===== config.mk =====
export PLATFORM = asap7
export DESIGN_NAME = proc_mem_port_adapter_flat
export DESIGN_NICKNAME = d
export VERILOG_FILES = /design/src/rtl/proc_mem_port_adapter_if.sv /design/src/rtl/proc_mem_port_adapter.sv /design/src/flat_wrapper.sv
export SDC_FILE = /design/constraint.sdc
export NUM_CORES = 1
export LEC_CHECK = 0
export ABC_CLOCK_PERIOD_IN_PS = 610
export BUFFER_PORTS_ARGS = -buffer_cell BUFx2_ASAP7_75t_R
export CAP_MARGIN = 20
export CELL_PAD_IN_SITES_DETAIL_PLACEMENT = 0
export CELL_PAD_IN_SITES_GLOBAL_PLACEMENT = 1
export CORE_MARGIN = 2
export CORE_UTILIZATION = 45
export CORNER = TC
export DETAILED_ROUTE_END_ITERATION = 8
export PLACE_DENSITY = 0.82
export SETUP_SLACK_MARGIN = 30.0
export SYNTH_ARGS = -nofsm -noshare
export SYNTH_HDL_FRONTEND = slang
export SYNTH_SLANG_ARGS = --single-unit

===== constraint.sdc =====
# times in ps, capacitances in fF
create_clock -name clk -period 610 [get_ports clk]
set_clock_uncertainty 20 [all_clocks]
set_input_delay 183 -clock clk [delete_from_list [all_inputs] [get_ports clk]]
set_output_delay 183 -clock clk [all_outputs]
set_load 5 [all_outputs]

===== src/rtl/proc_mem_port_adapter_if.sv =====
// Signal bundle between a processor port, the port adapter and the memory bus.
// The slave modport is the adapter's view; master is the environment driving it.
interface proc_mem_port_adapter_if;
  logic        proc_val;
  logic        proc_type;
  logic [31:0] proc_addr;
  logic [31:0] proc_wdata;
  logic        proc_wait;
  logic [31:0] proc_rdata;
  logic        mem_req_val;
  logic        mem_req_rdy;
  logic        mem_req_type;
  logic [31:0] mem_req_addr;
  logic [31:0] mem_req_wdata;
  logic        mem_resp_val;
  logic        mem_resp_rdy;
  logic [31:0] mem_resp_rdata;

  modport slave (
    input  proc_val, proc_type, proc_addr, proc_wdata,
    input  mem_req_rdy, mem_resp_val, mem_resp_rdata,
    output proc_wait, proc_rdata,
    output mem_req_val, mem_req_type, mem_req_addr, mem_req_wdata, mem_resp_rdy
  );

  modport master (
    output proc_val, proc_type, proc_addr, proc_wdata,
    output mem_req_rdy, mem_resp_val, mem_resp_rdata,
    input  proc_wait, proc_rdata,
    input  mem_req_val, mem_req_type, mem_req_addr, mem_req_wdata, mem_resp_rdy
  );
endinterface


===== src/rtl/proc_mem_port_adapter.sv =====
// Converts one stalling processor access into one val/rdy bus transaction,
// with an optional one-entry read buffer that completes repeated reads without a stall.
module proc_mem_port_adapter #(
  parameter bit EN_RDBUF = 1'b1
) (
  input logic                     clk,
  input logic                     rst_n,
  proc_mem_port_adapter_if.slave  bus
);

  typedef enum logic [1:0] {IDLE, REQ, RESP, DONE} state_t;

  state_t      state_q, state_d;
  logic        type_q;
  logic [31:0] addr_q, wdata_q, rdata_q;
  logic        buf_v;
  logic [31:0] buf_addr, buf_data;
  logic        hit, latch_req, wait_c;

  assign hit = EN_RDBUF && buf_v && bus.proc_val && !bus.proc_type &&
               (bus.proc_addr == buf_addr);

  assign bus.mem_req_type  = type_q;
  assign bus.mem_req_addr  = addr_q;
  assign bus.mem_req_wdata = wdata_q;
  // Forcing wait low under reset keeps the stall output at its reset value
  // even while the processor still holds proc_val.
  assign bus.proc_wait     = rst_n && wait_c;

  // NOTE: every output of this block gets a default first so no path infers a latch.
  always_comb begin
    state_d          = state_q;
    latch_req        = 1'b0;
    wait_c           = 1'b0;
    bus.proc_rdata   = '0;
    bus.mem_req_val  = 1'b0;
    bus.mem_resp_rdy = 1'b0;
    case (state_q)
      IDLE: begin
        if (bus.proc_val) begin
          if (hit) begin
            bus.proc_rdata = buf_data;
          end else begin
            wait_c    = 1'b1;
            latch_req = 1'b1;
            state_d   = REQ;
          end
        end
      end
      REQ: begin
        bus.mem_req_val = 1'b1;
        wait_c          = 1'b1;
        // Once the bus has taken the request it must complete, so acceptance wins.
        if (bus.mem_req_rdy)   state_d = RESP;
        else if (!bus.proc_val) state_d = IDLE;
      end
      RESP: begin
        bus.mem_resp_rdy = 1'b1;
        wait_c           = 1'b1;
        if (bus.mem_resp_val) state_d = DONE;
      end
      DONE: begin
        bus.proc_rdata = type_q ? 32'h0 : rdata_q;
        state_d        = IDLE;
      end
    endcase
  end

  // NOTE: sequential state uses non-blocking assignments so every register samples pre-edge values.
  always_ff @(posedge clk or negedge rst_n) begin
    if (!rst_n) begin
      state_q <= IDLE;
      type_q  <= 1'b0;
      addr_q  <= '0;
      wdata_q <= '0;
      rdata_q <= '0;
      buf_v   <= 1'b0;
    end else begin
      state_q <= state_d;
      if (latch_req) begin
        type_q  <= bus.proc_type;
        addr_q  <= bus.proc_addr;
        wdata_q <= bus.proc_wdata;
      end
      if (state_q == RESP && bus.mem_resp_val) rdata_q <= bus.mem_resp_rdata;
      if (EN_RDBUF && state_q == DONE && !type_q) buf_v <= 1'b1;
    end
  end

  // NOTE: buffer address/data are left unreset; buf_v alone qualifies their contents.
  always_ff @(posedge clk) begin
    if (state_q == DONE) begin
      if (!type_q) begin
        buf_addr <= addr_q;
        buf_data <= rdata_q;
      end else if (buf_v && addr_q == buf_addr) begin
        buf_data <= wdata_q;
      end
    end
  end

endmodule


===== src/flat_wrapper.sv =====
// flat-port wrapper written by rule: the top's interface ports become plain ports
module proc_mem_port_adapter_flat 
#(
  parameter bit EN_RDBUF = 1'b1
)
  (clk, rst_n, bus_proc_val, bus_proc_type, bus_proc_addr, bus_proc_wdata, bus_mem_req_rdy, bus_mem_resp_val, bus_mem_resp_rdata, bus_proc_wait, bus_proc_rdata, bus_mem_req_val, bus_mem_req_type, bus_mem_req_addr, bus_mem_req_wdata, bus_mem_resp_rdy);
  proc_mem_port_adapter_if bus_i ();
  input logic clk;
  input logic rst_n;
  input wire logic [$bits(bus_i.proc_val)-1:0] bus_proc_val;
  input wire logic [$bits(bus_i.proc_type)-1:0] bus_proc_type;
  input wire logic [$bits(bus_i.proc_addr)-1:0] bus_proc_addr;
  input wire logic [$bits(bus_i.proc_wdata)-1:0] bus_proc_wdata;
  input wire logic [$bits(bus_i.mem_req_rdy)-1:0] bus_mem_req_rdy;
  input wire logic [$bits(bus_i.mem_resp_val)-1:0] bus_mem_resp_val;
  input wire logic [$bits(bus_i.mem_resp_rdata)-1:0] bus_mem_resp_rdata;
  output wire logic [$bits(bus_i.proc_wait)-1:0] bus_proc_wait;
  output wire logic [$bits(bus_i.proc_rdata)-1:0] bus_proc_rdata;
  output wire logic [$bits(bus_i.mem_req_val)-1:0] bus_mem_req_val;
  output wire logic [$bits(bus_i.mem_req_type)-1:0] bus_mem_req_type;
  output wire logic [$bits(bus_i.mem_req_addr)-1:0] bus_mem_req_addr;
  output wire logic [$bits(bus_i.mem_req_wdata)-1:0] bus_mem_req_wdata;
  output wire logic [$bits(bus_i.mem_resp_rdy)-1:0] bus_mem_resp_rdy;
  assign bus_i.proc_val = bus_proc_val;
  assign bus_i.proc_type = bus_proc_type;
  assign bus_i.proc_addr = bus_proc_addr;
  assign bus_i.proc_wdata = bus_proc_wdata;
  assign bus_i.mem_req_rdy = bus_mem_req_rdy;
  assign bus_i.mem_resp_val = bus_mem_resp_val;
  assign bus_i.mem_resp_rdata = bus_mem_resp_rdata;
  assign bus_proc_wait = bus_i.proc_wait;
  assign bus_proc_rdata = bus_i.proc_rdata;
  assign bus_mem_req_val = bus_i.mem_req_val;
  assign bus_mem_req_type = bus_i.mem_req_type;
  assign bus_mem_req_addr = bus_i.mem_req_addr;
  assign bus_mem_req_wdata = bus_i.mem_req_wdata;
  assign bus_mem_resp_rdy = bus_i.mem_resp_rdy;
  proc_mem_port_adapter #(.EN_RDBUF(EN_RDBUF)) u_core (.clk(clk), .rst_n(rst_n), .bus(bus_i));
endmodule

==> flow_metrics.py, run 1 <==
metrics = {
    "clock_tree": {
        "cts.clk_slew.worst_paths_ps": 17,
        "cts_hold_repair.buffers": 0,
        "cts_root_buffer": "BUFx4_ASAP7_75t_R",
        "maximum_level_of_the_cts_h_tree": 4,
        "cts-root-to-sink-buffers": 2,
        "clock_tree_from_tritoncts": "built",
        "cts.sink_count": 164,
        "cts-buffers-inserted": 17,
        "clk-insertion-delay-late_ps": 88,
    },
    "timing": {
        "drv_slew": 0,
        "slew_at_the_pin_with_the_worst_max_slew_slack_ps": 280,
        "timing.fmax_mhz": 1540,
        "final_hold_viol_count": 0,
        "finalSetupViolCount": 33,
        "period_share": 1.07,
        "hold_slack_ps": 39.3,
        "fin_crit_ps": 651,
        "maxSlewHeadroom": 0.125,
        "rsz0062_at_grt": "true",
        "post_layout_worst_setup_margin_ps": -40.8,
    },
    "finish": {
        "register_area_sq_um": 56.6,
        "non_filler_instance_count_after_layout": 1472,
        "mostFrequentLayoutCell": "BUFx2_ASAP7_75t_R",
        "post-route-util": 0.561,
        "multiInputGateArea_sq_um": 69.6,
        "layout.cells.most_common_list": "BUFx2_ASAP7_75t_R (161), INVx1_ASAP7_75t_R (141), NAND2x1_ASAP7_75t_R (126)",
        "flow.area_growth_from_synthesis_pct": 22.1,
        "finalNetCount": 1433,
        "drive_above_1_share": 0.345,
        "n_antenna_cell": 0,
        "fillerInstances": 1620,
    },
    "worst_setup_path": {
        "crit_path_max_fanout": 8,
        "timing.critical_path.arrival_ps": 448,
        "setup.worst_path.class": "in -> out",
        "crit_path_end_kind": "output port",
        "critical_path.startpoint_type": "input port",
        "timing.critical_path.slowest_cell_delay_ps": 46,
        "crit_path_cell_trace": "BUFx12f, XOR2x1, AND4x1, AND5x1, AND5x2, AND2x6, BUFx6f, AO32x2, BUFx6f",
        "critical_path_required_ps": 407,
        "timing.critical_path.slowest_stage_cell": "AND5x2_ASAP7_75t_R",
        "cp_top_family": "simple AND/OR/NAND/NOR gates",
        "rrSetupSlack_ps": 185,
        "path_buf_inv": 3,
        "critical_path.most_common_cell": "BUFx6f_ASAP7_75t_R",
    },
    "drt": {
        "drtAntennaViolNets": 0,
        "wl_m4_microns": 385,
        "detailroute.wirelength.m3_mm": 1.85,
        "drt_drc_violations_left": 0,
        "wl_per_cell_microns": 2.54,
        "dr.pass1.iters": 4,
        "initialDrtViolationCount": 178,
        "topRoutingLayerUsed": "M5",
        "vias_per_cell": 7.22,
        "num_vias": 10600,
        "detail_route.wirelength_mm": 3.73,
        "m2Wirelength_mm": 1.36,
    },
    "status": {
        "status": "complete, but fails checks",
        "failing_checks": "setup timing",
    },
    "job": {
        "drv_cap": 0,
    },
    "synth": {
        "synth_seq_area_share": 0.407,
        "yosys_most_used_dff": "DFFASRHQNx1_ASAP7_75t_R",
        "synth.yosys.warnings": 1,
        "netlist-cell-type-count": 34,
        "synth_area_sq_um": 139,
        "post_synth_inst_count": 1040,
        "avgSynthCellArea_sq_um": 0.134,
        "async_flop_share": 0.610,
        "synth_seq_cells": 164,
    },
    "power": {
        "power_leakage_nw": 138,
        "power.density_cell_area_mw_per_mm2": 11300,
        "power_consumption_mw": 1.92,
        "vdd_drop_max_mv": 2.39,
    },
    "floorplan": {
        "floorplan.initialDensity": 0.460,
        "die_x_microns": 21.6,
        "die-area_sq_um": 465,
        "rows": 64,
        "die_y_microns": 21.6,
        "io_pins": 202,
        "core_area_sq_um": 302,
    },
    "placed_design": {
        "placement.io_buffers": 201,
        "place_congestion": 0.571,
        "dp_cells": 1433,
        "hpwl_reported_at_the_end_of_detailed_placement_mm": 2.64,
    },
    "grt": {
        "grt_overflow_total": 0,
        "grt_pass1_vias": 9598,
        "pin_count_of_the_biggest_net_entering_global_routing": 78,
        "grt.total_usage": 0.0950,
        "grt_first_pass_wirelength_mm": 5.53,
    },
    "hold_path": {
        "hold_path_class": "reg -> reg",
    },
}
[worst reg2reg max path, stage delays in order (launching register included)]
cell,delay (ps)
DFFHQNx1_ASAP7_75t_R,72
XOR2x1_ASAP7_75t_R,29
AND4x1_ASAP7_75t_R,33
AND5x1_ASAP7_75t_R,40
AND5x2_ASAP7_75t_R,46
AND2x6_ASAP7_75t_R,33
BUFx6f_ASAP7_75t_R,26
BUFx3_ASAP7_75t_R,22
BUFx6f_ASAP7_75t_R,39
OAI22x1_ASAP7_75t_R,53
[power by group]
part	switching, mW	leakage (nW)	total [mW]	internal, mW
sequential	0.148	31.4	0.665	0.517
clock	0.144	7.80	0.296	0.152
combinational	0.526	99.0	0.960	0.434
[sequential cells by signal (all words and copies together) (netlist names)]
register	cells
u_core.bus.mem_req_type	1
u_core.buf_v	1
u_core.bus.mem_req_addr	32
u_core.state_q	2
u_core.bus.mem_req_wdata	32
u_core.buf_data	32
u_core.rdata_q	32
u_core.buf_addr	32
[what timing repair did]
action | 4_1_cts | 5_1_grt
gates resized for setup | 109 | 18
setup endpoints to repair | 33 | 33
cloned | 1 | 1
pin swaps | 9 | 14
setup buffers | 5 | 0
[layer usage]
layer | GRT usage | vias to the layer above
M1 | - | 3956
M2 | 0.205 | 5933
M3 | 0.195 | 619
M4 | 0.0388 | 125
M5 | 0.0232 | 0
M6 | 0 | 0
M7 | 0 | -
[final timing paths]
kind,start,end,depth (start not counted)
setup / recovery,bus_proc_addr[6],bus_proc_rdata[10],9
min in group asynchronous,rst_n,u_core.bus.mem_req_wdata[2],2
max in group asynchronous,rst_n,u_core.state_q[1],2
setup reg to reg,u_core.buf_addr[15],u_core.bus.mem_req_wdata[26],9
hold reg to reg,u_core.bus.mem_req_wdata[31],u_core.bus.mem_req_wdata[31],1
hold / removal,u_core.bus.mem_req_wdata[31],u_core.bus.mem_req_wdata[31],1
[kinds of logic (layout without fill, tap and decap cells)]
family                 after synthesis  in the layout  share of synthesized area
AND/OR/NAND/NOR                    285            285                      0.182
AO/OA/AOI/OAI                      323            323                      0.260
flip-flops                         164            164                      0.407
other                                1            100                   0.000315
XOR/XNOR                            45             45                     0.0528
buffers and inverters              222            427                     0.0975
[layout make-up]
class / count / area share
Multi-Input combinational cell: 653 / 0.410
Inverter: 143 / 0.0370
Timing Repair Buffer: 252 / 0.137
Clock buffer: 20 / 0.0241
Sequential cell: 164 / 0.333
Tap cell: 128 / 0.0220
Clock inverter: 12 / 0.0114
Tie cell: 100 / 0.0258
[metrics by stage]
stage	cell area, sq um	setup WS, ps	setup TNS, ps
finish	170	-40.8	-1243
CTS	169	-40.3	-1270
detailed placement	159	-67.9	-2070
global route	170	-46.7	-1436
floorplan	144	-9.02	-228
global placement	159	-67.0	-2037
[Yosys cell counts, types with 4 or more instances]
cell type,instances,area (sq um)
AND2x2_ASAP7_75t_R,36,3.15
AND4x1_ASAP7_75t_R,8,0.816
AND5x1_ASAP7_75t_R,4,0.467
AO21x1_ASAP7_75t_R,108,9.45
AO22x1_ASAP7_75t_R,9,1.18
AO32x1_ASAP7_75t_R,32,3.73
AOI21x1_ASAP7_75t_R,33,3.85
BUFx12f_ASAP7_75t_R,4,1.05
BUFx2_ASAP7_75t_R,53,3.86
BUFx3_ASAP7_75t_R,13,1.14
BUFx6f_ASAP7_75t_R,6,0.875
DFFASRHQNx1_ASAP7_75t_R,100,37.9
DFFHQNx1_ASAP7_75t_R,64,18.7
INVx1_ASAP7_75t_R,141,6.17
NAND2x1_ASAP7_75t_R,126,11.0
NOR2x1_ASAP7_75t_R,67,5.86
OA211x2_ASAP7_75t_R,35,4.08
OA21x2_ASAP7_75t_R,34,3.47
OAI22x1_ASAP7_75t_R,64,9.33
OR3x1_ASAP7_75t_R,34,2.97
OR4x1_ASAP7_75t_R,5,0.510
XNOR2x2_ASAP7_75t_R,11,1.76
XOR2x1_ASAP7_75t_R,8,1.40
XOR2x2_ASAP7_75t_R,26,4.17
Power figures use the tool's default switching activity.
==> run 2: changes to the inputs <==
--- a/config.mk
+++ b/config.mk
@@ -14,7 +14,9 @@
 export CORE_UTILIZATION = 45
 export CORNER = TC
 export DETAILED_ROUTE_END_ITERATION = 8
+export GPL_ROUTABILITY_DRIVEN = 1
 export PLACE_DENSITY = 0.82
+export RECOVER_POWER = 100
 export SETUP_SLACK_MARGIN = 30.0
 export SYNTH_ARGS = -nofsm -noshare
 export SYNTH_HDL_FRONTEND = slang
==> flow_metrics.py, run 2 (synthesis gave the netlist of run 1 again) <==
metrics = {
    "status": {
        "status": "complete, but fails checks",
        "failing_checks": "capacitance limit, slew limit, setup timing",
    },
    "clock_tree": {
        "cts.clk_slew.worst_paths_ps": 17,
        "maximum_level_of_the_cts_h_tree": 4,
        "clk-insertion-delay-late_ps": 88,
        "cts_root_buffer": "BUFx4_ASAP7_75t_R",
        "cts-buffers-inserted": 17,
        "cts.sink_count": 164,
        "clock_tree_from_tritoncts": "built",
        "cts-root-to-sink-buffers": 2,
    },
    "power": {
        "vdd_drop_max_mv": 2.38,
        "power.density_cell_area_mw_per_mm2": 11400,
        "power_leakage_nw": 137,
    },
    "worst_setup_path": {
        "ff2ff_path_depth": 8,
        "timing.critical_path.slowest_stage_cell": "AND5x2_ASAP7_75t_R",
        "r2r-end": "u_core.bus.mem_req_wdata[11]",
        "timing.critical_path.slowest_cell_delay_ps": 46,
        "critical_path_required_ps": 407,
        "r2r-start": "u_core.buf_addr[6]",
        "startpoint": "bus_proc_addr[6]",
        "crit_path_end_kind": "output port",
        "crit_path_max_fanout": 8,
        "setup.worst_path.class": "in -> out",
        "crit_path_cell_trace": "BUFx12f, XOR2x1, AND4x1, AND5x1, AND5x2, AND2x6, BUFx6f, AO32x2, BUFx6f",
        "timing.critical_path.arrival_ps": 448,
        "critical_path.most_common_cell": "BUFx6f_ASAP7_75t_R",
        "critical_path.startpoint_type": "input port",
        "crit_path_end": "bus_proc_rdata[7]",
        "rrSetupSlack_ps": 66,
    },
    "timing": {
        "rsz0062_at_grt": "true",
        "slew_at_the_pin_with_the_worst_max_slew_slack_ps": 475,
        "drv_slew": 138,
        "fin_crit_ps": 651,
        "post_layout_worst_setup_margin_ps": -40.8,
        "maxSlewHeadroom": -0.485,
        "timing.fmax_mhz": 1540,
        "final_hold_viol_count": 0,
        "finalSetupViolCount": 33,
        "period_share": 1.07,
    },
    "finish": {
        "layout.cells.most_common_list": "BUFx2_ASAP7_75t_R (170), INVx1_ASAP7_75t_R (143), NAND2x1_ASAP7_75t_R (126)",
        "drive_above_1_share": 0.344,
        "mostFrequentLayoutCell": "BUFx2_ASAP7_75t_R",
        "finalNetCount": 1433,
        "final_instance_area_sq_um": 169,
        "flow.area_growth_from_synthesis_pct": 21.9,
        "fillerInstances": 1618,
        "n_antenna_cell": 0,
        "post-route-util": 0.560,
    },
    "floorplan": {
        "die-area_sq_um": 465,
        "io_pins": 202,
        "core_area_sq_um": 302,
        "die_x_microns": 21.6,
        "die_y_microns": 21.6,
        "floorplan.initialDensity": 0.460,
        "rows": 64,
    },
    "placed_design": {
        "post-place-ws_ps": -67.9,
        "place_congestion": 0.571,
        "placement.io_buffers": 201,
        "placement.cell_area_sq_um": 159,
        "hpwl_reported_at_the_end_of_detailed_placement_mm": 2.64,
    },
    "grt": {
        "grt_first_pass_wirelength_mm": 5.53,
        "globalRoutem4Util": 0.0388,
        "grt_overflow_total": 0,
        "grt_pass1_vias": 9598,
        "pin_count_of_the_biggest_net_entering_global_routing": 78,
        "grt_most_used_layer": "M2",
        "grt.total_usage": 0.0950,
        "m3_usage": 0.195,
        "groute.layer.m2.usage": 0.205,
    },
    "job": {
        "drv_cap": 1,
    },
    "drt": {
        "wl_per_cell_microns": 2.54,
        "initialDrtViolationCount": 224,
        "detail_route.wirelength_mm": 3.74,
        "vias_per_cell": 7.26,
        "num_vias": 10700,
        "drt_drc_violations_left": 0,
        "dr.pass1.iters": 4,
        "drtAntennaViolNets": 0,
    },
    "hold_path": {
        "hold_path_class": "reg -> reg",
    },
}
## run 2: cell count changes in the layout (fill, tap and decap cells not counted)
cell and change:
BUFx10_ASAP7_75t_R -1, BUFx2_ASAP7_75t_R +9, BUFx6f_ASAP7_75t_R -1, BUFx3_ASAP7_75t_R -7
INVx2_ASAP7_75t_R -2, INVx1_ASAP7_75t_R +2
## run 2: timing repair
action,4_1_cts,5_1_grt
setup endpoints to repair,33,33
gates cloned,1,1
hold endpoints to repair,0,0
setup buffers,5,0
resized for setup,109,18
hold buffers,0,0
pin swaps,9,14
## run 2: critical path: cells and delay by family
kind / cells / cell delay, ps
AOI/OAI and AO/OA: 1 / 30
xor gates and xnor gates: 1 / 19
buffers and inverters: 3 / 57
and+or+nand+nor: 4 / 153
## run 2: routing by layer
layer	wire (microns)	vias to the layer above
M5	144	0
M2	1370	5960
M3	1830	635
M1	-	3956
M4	398	130
M7	0	-
M6	0	0
## run 2: power by group
| part | switching (mW) | internal [mW] | total [mW] |
|---|---|---|---|
| Sequential | 0.148 | 0.517 | 0.665 |
| Combinational | 0.526 | 0.440 | 0.965 |
| Clock | 0.144 | 0.152 | 0.296 |
## run 2: worst min path at each step
stage                                 startpoint                      endpoint  slack (ps)  depth (start not counted)
floorplan            u_core.bus.mem_req_addr[22]   u_core.bus.mem_req_addr[22]          37                          1
global placement     u_core.bus.mem_req_wdata[4]   u_core.bus.mem_req_wdata[4]          40                          1
detailed placement  u_core.bus.mem_req_wdata[31]  u_core.bus.mem_req_wdata[31]          40                          1
CTS                 u_core.bus.mem_req_wdata[31]  u_core.bus.mem_req_wdata[31]          40                          1
global route         u_core.bus.mem_req_addr[16]   u_core.bus.mem_req_addr[16]          39                          1
finish               u_core.bus.mem_req_addr[16]   u_core.bus.mem_req_addr[16]          37                          1
## run 2: layout make-up
class | instances | area (sq um) | share of cell area
inverter | 143 | 6.25 | 0.0369
clock buffer | 20 | 4.08 | 0.0241
clock inverter | 12 | 1.94 | 0.0114
timing repair buffer | 252 | 22.9 | 0.135
sequential | 164 | 56.6 | 0.334
tie | 100 | 4.37 | 0.0258
tap | 128 | 3.73 | 0.0220
multi-input combinational | 653 | 69.6 | 0.411
## run 2: stage by stage
| step | hold WS [ps] | power (mW) | std cells | TNS (ps) |
|---|---|---|---|---|
| floorplan | 37.3 | 1.43 | 1139 | -228 |
| global placement | 40.1 | 1.62 | 1433 | -2037 |
| detailed placement | 40.4 | 1.62 | 1433 | -2070 |
| CTS | 39.7 | 1.93 | 1471 | -1270 |
| global route | 39.4 | 1.99 | 1472 | -1436 |
| finish | 37.4 | 1.93 | 1472 | -1252 |
==> run 3: changes to the inputs <==
--- a/config.mk
+++ b/config.mk
@@ -10,12 +10,13 @@
 export CAP_MARGIN = 20
 export CELL_PAD_IN_SITES_DETAIL_PLACEMENT = 0
 export CELL_PAD_IN_SITES_GLOBAL_PLACEMENT = 1
+export CORE_ASPECT_RATIO = 0.6
 export CORE_MARGIN = 2
-export CORE_UTILIZATION = 45
+export CORE_UTILIZATION = 25
 export CORNER = TC
 export DETAILED_ROUTE_END_ITERATION = 8
-export GPL_ROUTABILITY_DRIVEN = 1
-export PLACE_DENSITY = 0.82
+export GPL_ROUTABILITY_DRIVEN = 0
+export PLACE_DENSITY = 0.51
 export RECOVER_POWER = 100
 export SETUP_SLACK_MARGIN = 30.0
 export SYNTH_ARGS = -nofsm -noshare
==> flow_metrics.py, run 3 (synthesis gave the netlist of run 1 again) <==
metrics = {
    "status": {
        "status": "complete, but fails checks",
        "failing_checks": "slew limit, setup timing",
    },
    "clock_tree": {
        "cts-buffers-inserted": 17,
        "maximum_level_of_the_cts_h_tree": 4,
        "cts_root_buffer": "BUFx8_ASAP7_75t_R",
        "postCtsSetupBuffers": 0,
        "cts-root-to-sink-buffers": 2,
        "cts.clk_slew.worst_paths_ps": 14,
        "cts_hold_repair.buffers": 0,
        "clk-insertion-delay-late_ps": 84,
        "clock_tree_from_tritoncts": "built",
        "cts.sink_count": 164,
    },
    "finish": {
        "multiInputGateArea_sq_um": 69.6,
        "finalNetCount": 1449,
        "flow.area_growth_from_synthesis_pct": 24.1,
        "n_antenna_cell": 0,
        "register_area_sq_um": 56.6,
        "layout.cells.most_common_list": "BUFx2_ASAP7_75t_R (173), INVx1_ASAP7_75t_R (141), NAND2x1_ASAP7_75t_R (126)",
        "non_filler_instance_count_after_layout": 1528,
        "fillerInstances": 2661,
        "drive_above_1_share": 0.353,
        "mostFrequentLayoutCell": "BUFx2_ASAP7_75t_R",
    },
    "timing": {
        "finalSetupViolCount": 33,
        "drv_slew": 66,
        "maxSlewHeadroom": -0.0649,
        "timing.fmax_mhz": 1510,
        "period_share": 1.09,
        "final_hold_viol_count": 0,
        "slew_at_the_pin_with_the_worst_max_slew_slack_ps": 341,
        "hold_slack_ps": 40.4,
        "rsz0062_at_grt": "true",
        "fin_crit_ps": 663,
        "post_layout_worst_setup_margin_ps": -52.7,
    },
    "drt": {
        "drtAntennaViolNets": 0,
        "initialDrtViolationCount": 187,
        "vias_per_cell": 7.11,
        "m2Wirelength_mm": 2.10,
        "num_vias": 10900,
        "wl_m4_microns": 310,
        "wl_per_cell_microns": 2.98,
        "dr.pass1.iters": 4,
        "detailroute.wirelength.m3_mm": 1.95,
        "drt_drc_violations_left": 0,
        "topRoutingLayerUsed": "M5",
        "detail_route.wirelength_mm": 4.55,
    },
    "worst_setup_path": {
        "crit_path_end_kind": "output port",
        "timing.critical_path.slowest_stage_cell": "AND5x1_ASAP7_75t_R",
        "rrSetupSlack_ps": 79,
        "r2r-start": "u_core.state_q[0]",
        "crit_path_cell_trace": "BUFx2, XOR2x1, AND4x1, AND5x1, AND5x2, AND2x6, BUFx6f, AO32x2, BUFx4f",
        "crit_path_max_fanout": 7,
        "ff2ff_path_depth": 8,
        "timing.critical_path.slowest_cell_delay_ps": 44,
        "critical_path_required_ps": 407,
        "timing.critical_path.arrival_ps": 460,
        "critical_path.startpoint_type": "input port",
        "r2r-end": "u_core.buf_data[5]",
        "setup.worst_path.class": "in -> out",
    },
    "grt": {
        "grt_pass1_vias": 9845,
        "pin_count_of_the_biggest_net_entering_global_routing": 66,
        "grt_overflow_total": 0,
        "grt_first_pass_wirelength_mm": 6.49,
        "grt.total_usage": 0.0703,
    },
    "hold_path": {
        "hold_path_class": "reg -> reg",
        "worstHoldEndpoint": "u_core.bus.mem_req_addr[23]",
        "worst_hold_startpoint": "u_core.bus.mem_req_addr[23]",
        "worstHoldPathCells": 1,
    },
    "power": {
        "power_leakage_nw": 141,
        "combinationalPowerShare": 0.486,
        "clock_power_share": 0.183,
        "power_report.internal_total_mw": 1.18,
        "share_seq_of_total_power": 0.331,
        "power.density_cell_area_mw_per_mm2": 11800,
        "power_switching_mw": 0.844,
        "power.switching_fraction": 0.416,
        "vdd_drop_max_mv": 2.86,
    },
    "placed_design": {
        "dp_cells": 1493,
        "hpwl_reported_at_the_end_of_detailed_placement_mm": 3.24,
        "post-place-ws_ps": -72.0,
        "placement.io_buffers": 201,
    },
    "floorplan": {
        "io_pins": 202,
        "floorplan.initialDensity": 0.253,
        "rows": 67,
        "die_x_microns": 34.4,
        "die-area_sq_um": 767,
        "die_y_microns": 22.3,
        "core_area_sq_um": 549,
    },
    "job": {
        "drv_cap": 0,
    },
}
==> run 3: repair_timing <==
| item | 4_1_cts | 5_1_grt |
|---|---|---|
| endpoints found under the hold margin | 0 | 0 |
| setup endpoints to repair | 33 | 33 |
| pin swaps | 7 | 4 |
| cloned | 3 | 0 |
| resized for setup | 94 | 22 |
==> run 3: power groups by stage <==
stage,Sequential [mW],Combinational (mW),Clock (mW)
4_1_cts,0.673,0.991,0.377
2_1_floorplan,0.651,0.782,0
6_report,0.672,0.985,0.372
3_3_place_gp,0.681,0.979,0
5_1_grt,0.683,1.04,0.388
3_5_place_dp,0.679,0.978,0
==> run 3: cell type report <==
cell class / count / area share
multi-input cells: 653 / 0.403
flip-flops and latches: 164 / 0.328
repair buffers: 268 / 0.138
clock buffers: 26 / 0.0382
inverters: 143 / 0.0364
well taps: 168 / 0.0284
tie cells: 100 / 0.0254
clock inverters: 6 / 0.00270
==> run 3: per-stage QoR <==
stage                util  total power [mW]  TNS [ps]  instance area [sq um]
floorplan               -              1.43      -228                    144
global route        0.314              2.11     -1823                    173
finish              0.314              2.03     -1652                    173
detailed placement  0.295              1.66     -2263                    162
global placement    0.295              1.66     -2166                    162
CTS                 0.314              2.04     -1600                    172
==> run 3: worst max-delay path: cells and delay by family <==
kind / cells / cell delay (ps)
buf+inv: 3 / 65
xor+xnor: 1 / 21
simple gates: 4 / 154
compound gates: 1 / 30
==> run 3: how the worst max path moves through the flow <==
| stage | startpoint | to | slack (ps) | cells past startpoint |
|---|---|---|---|---|
| finish | bus_proc_addr[15] | bus_proc_rdata[7] | -53 | 9 |
| global route | bus_proc_addr[29] | bus_proc_rdata[9] | -58 | 9 |
| CTS | bus_proc_addr[29] | bus_proc_rdata[25] | -53 | 9 |
| detailed placement | bus_proc_addr[29] | bus_proc_rdata[16] | -72 | 9 |
| global placement | bus_proc_addr[29] | bus_proc_rdata[16] | -69 | 9 |
| floorplan | bus_proc_addr[11] | bus_proc_wait | -9 | 9 |
==> run 3: metal layers <==
metal	vias to the layer above	GRT usage
M7	-	0
M6	0	0
M5	0	0.0211
M4	171	0.0277
M3	534	0.122
M2	6172	0.175
M1	3991	-
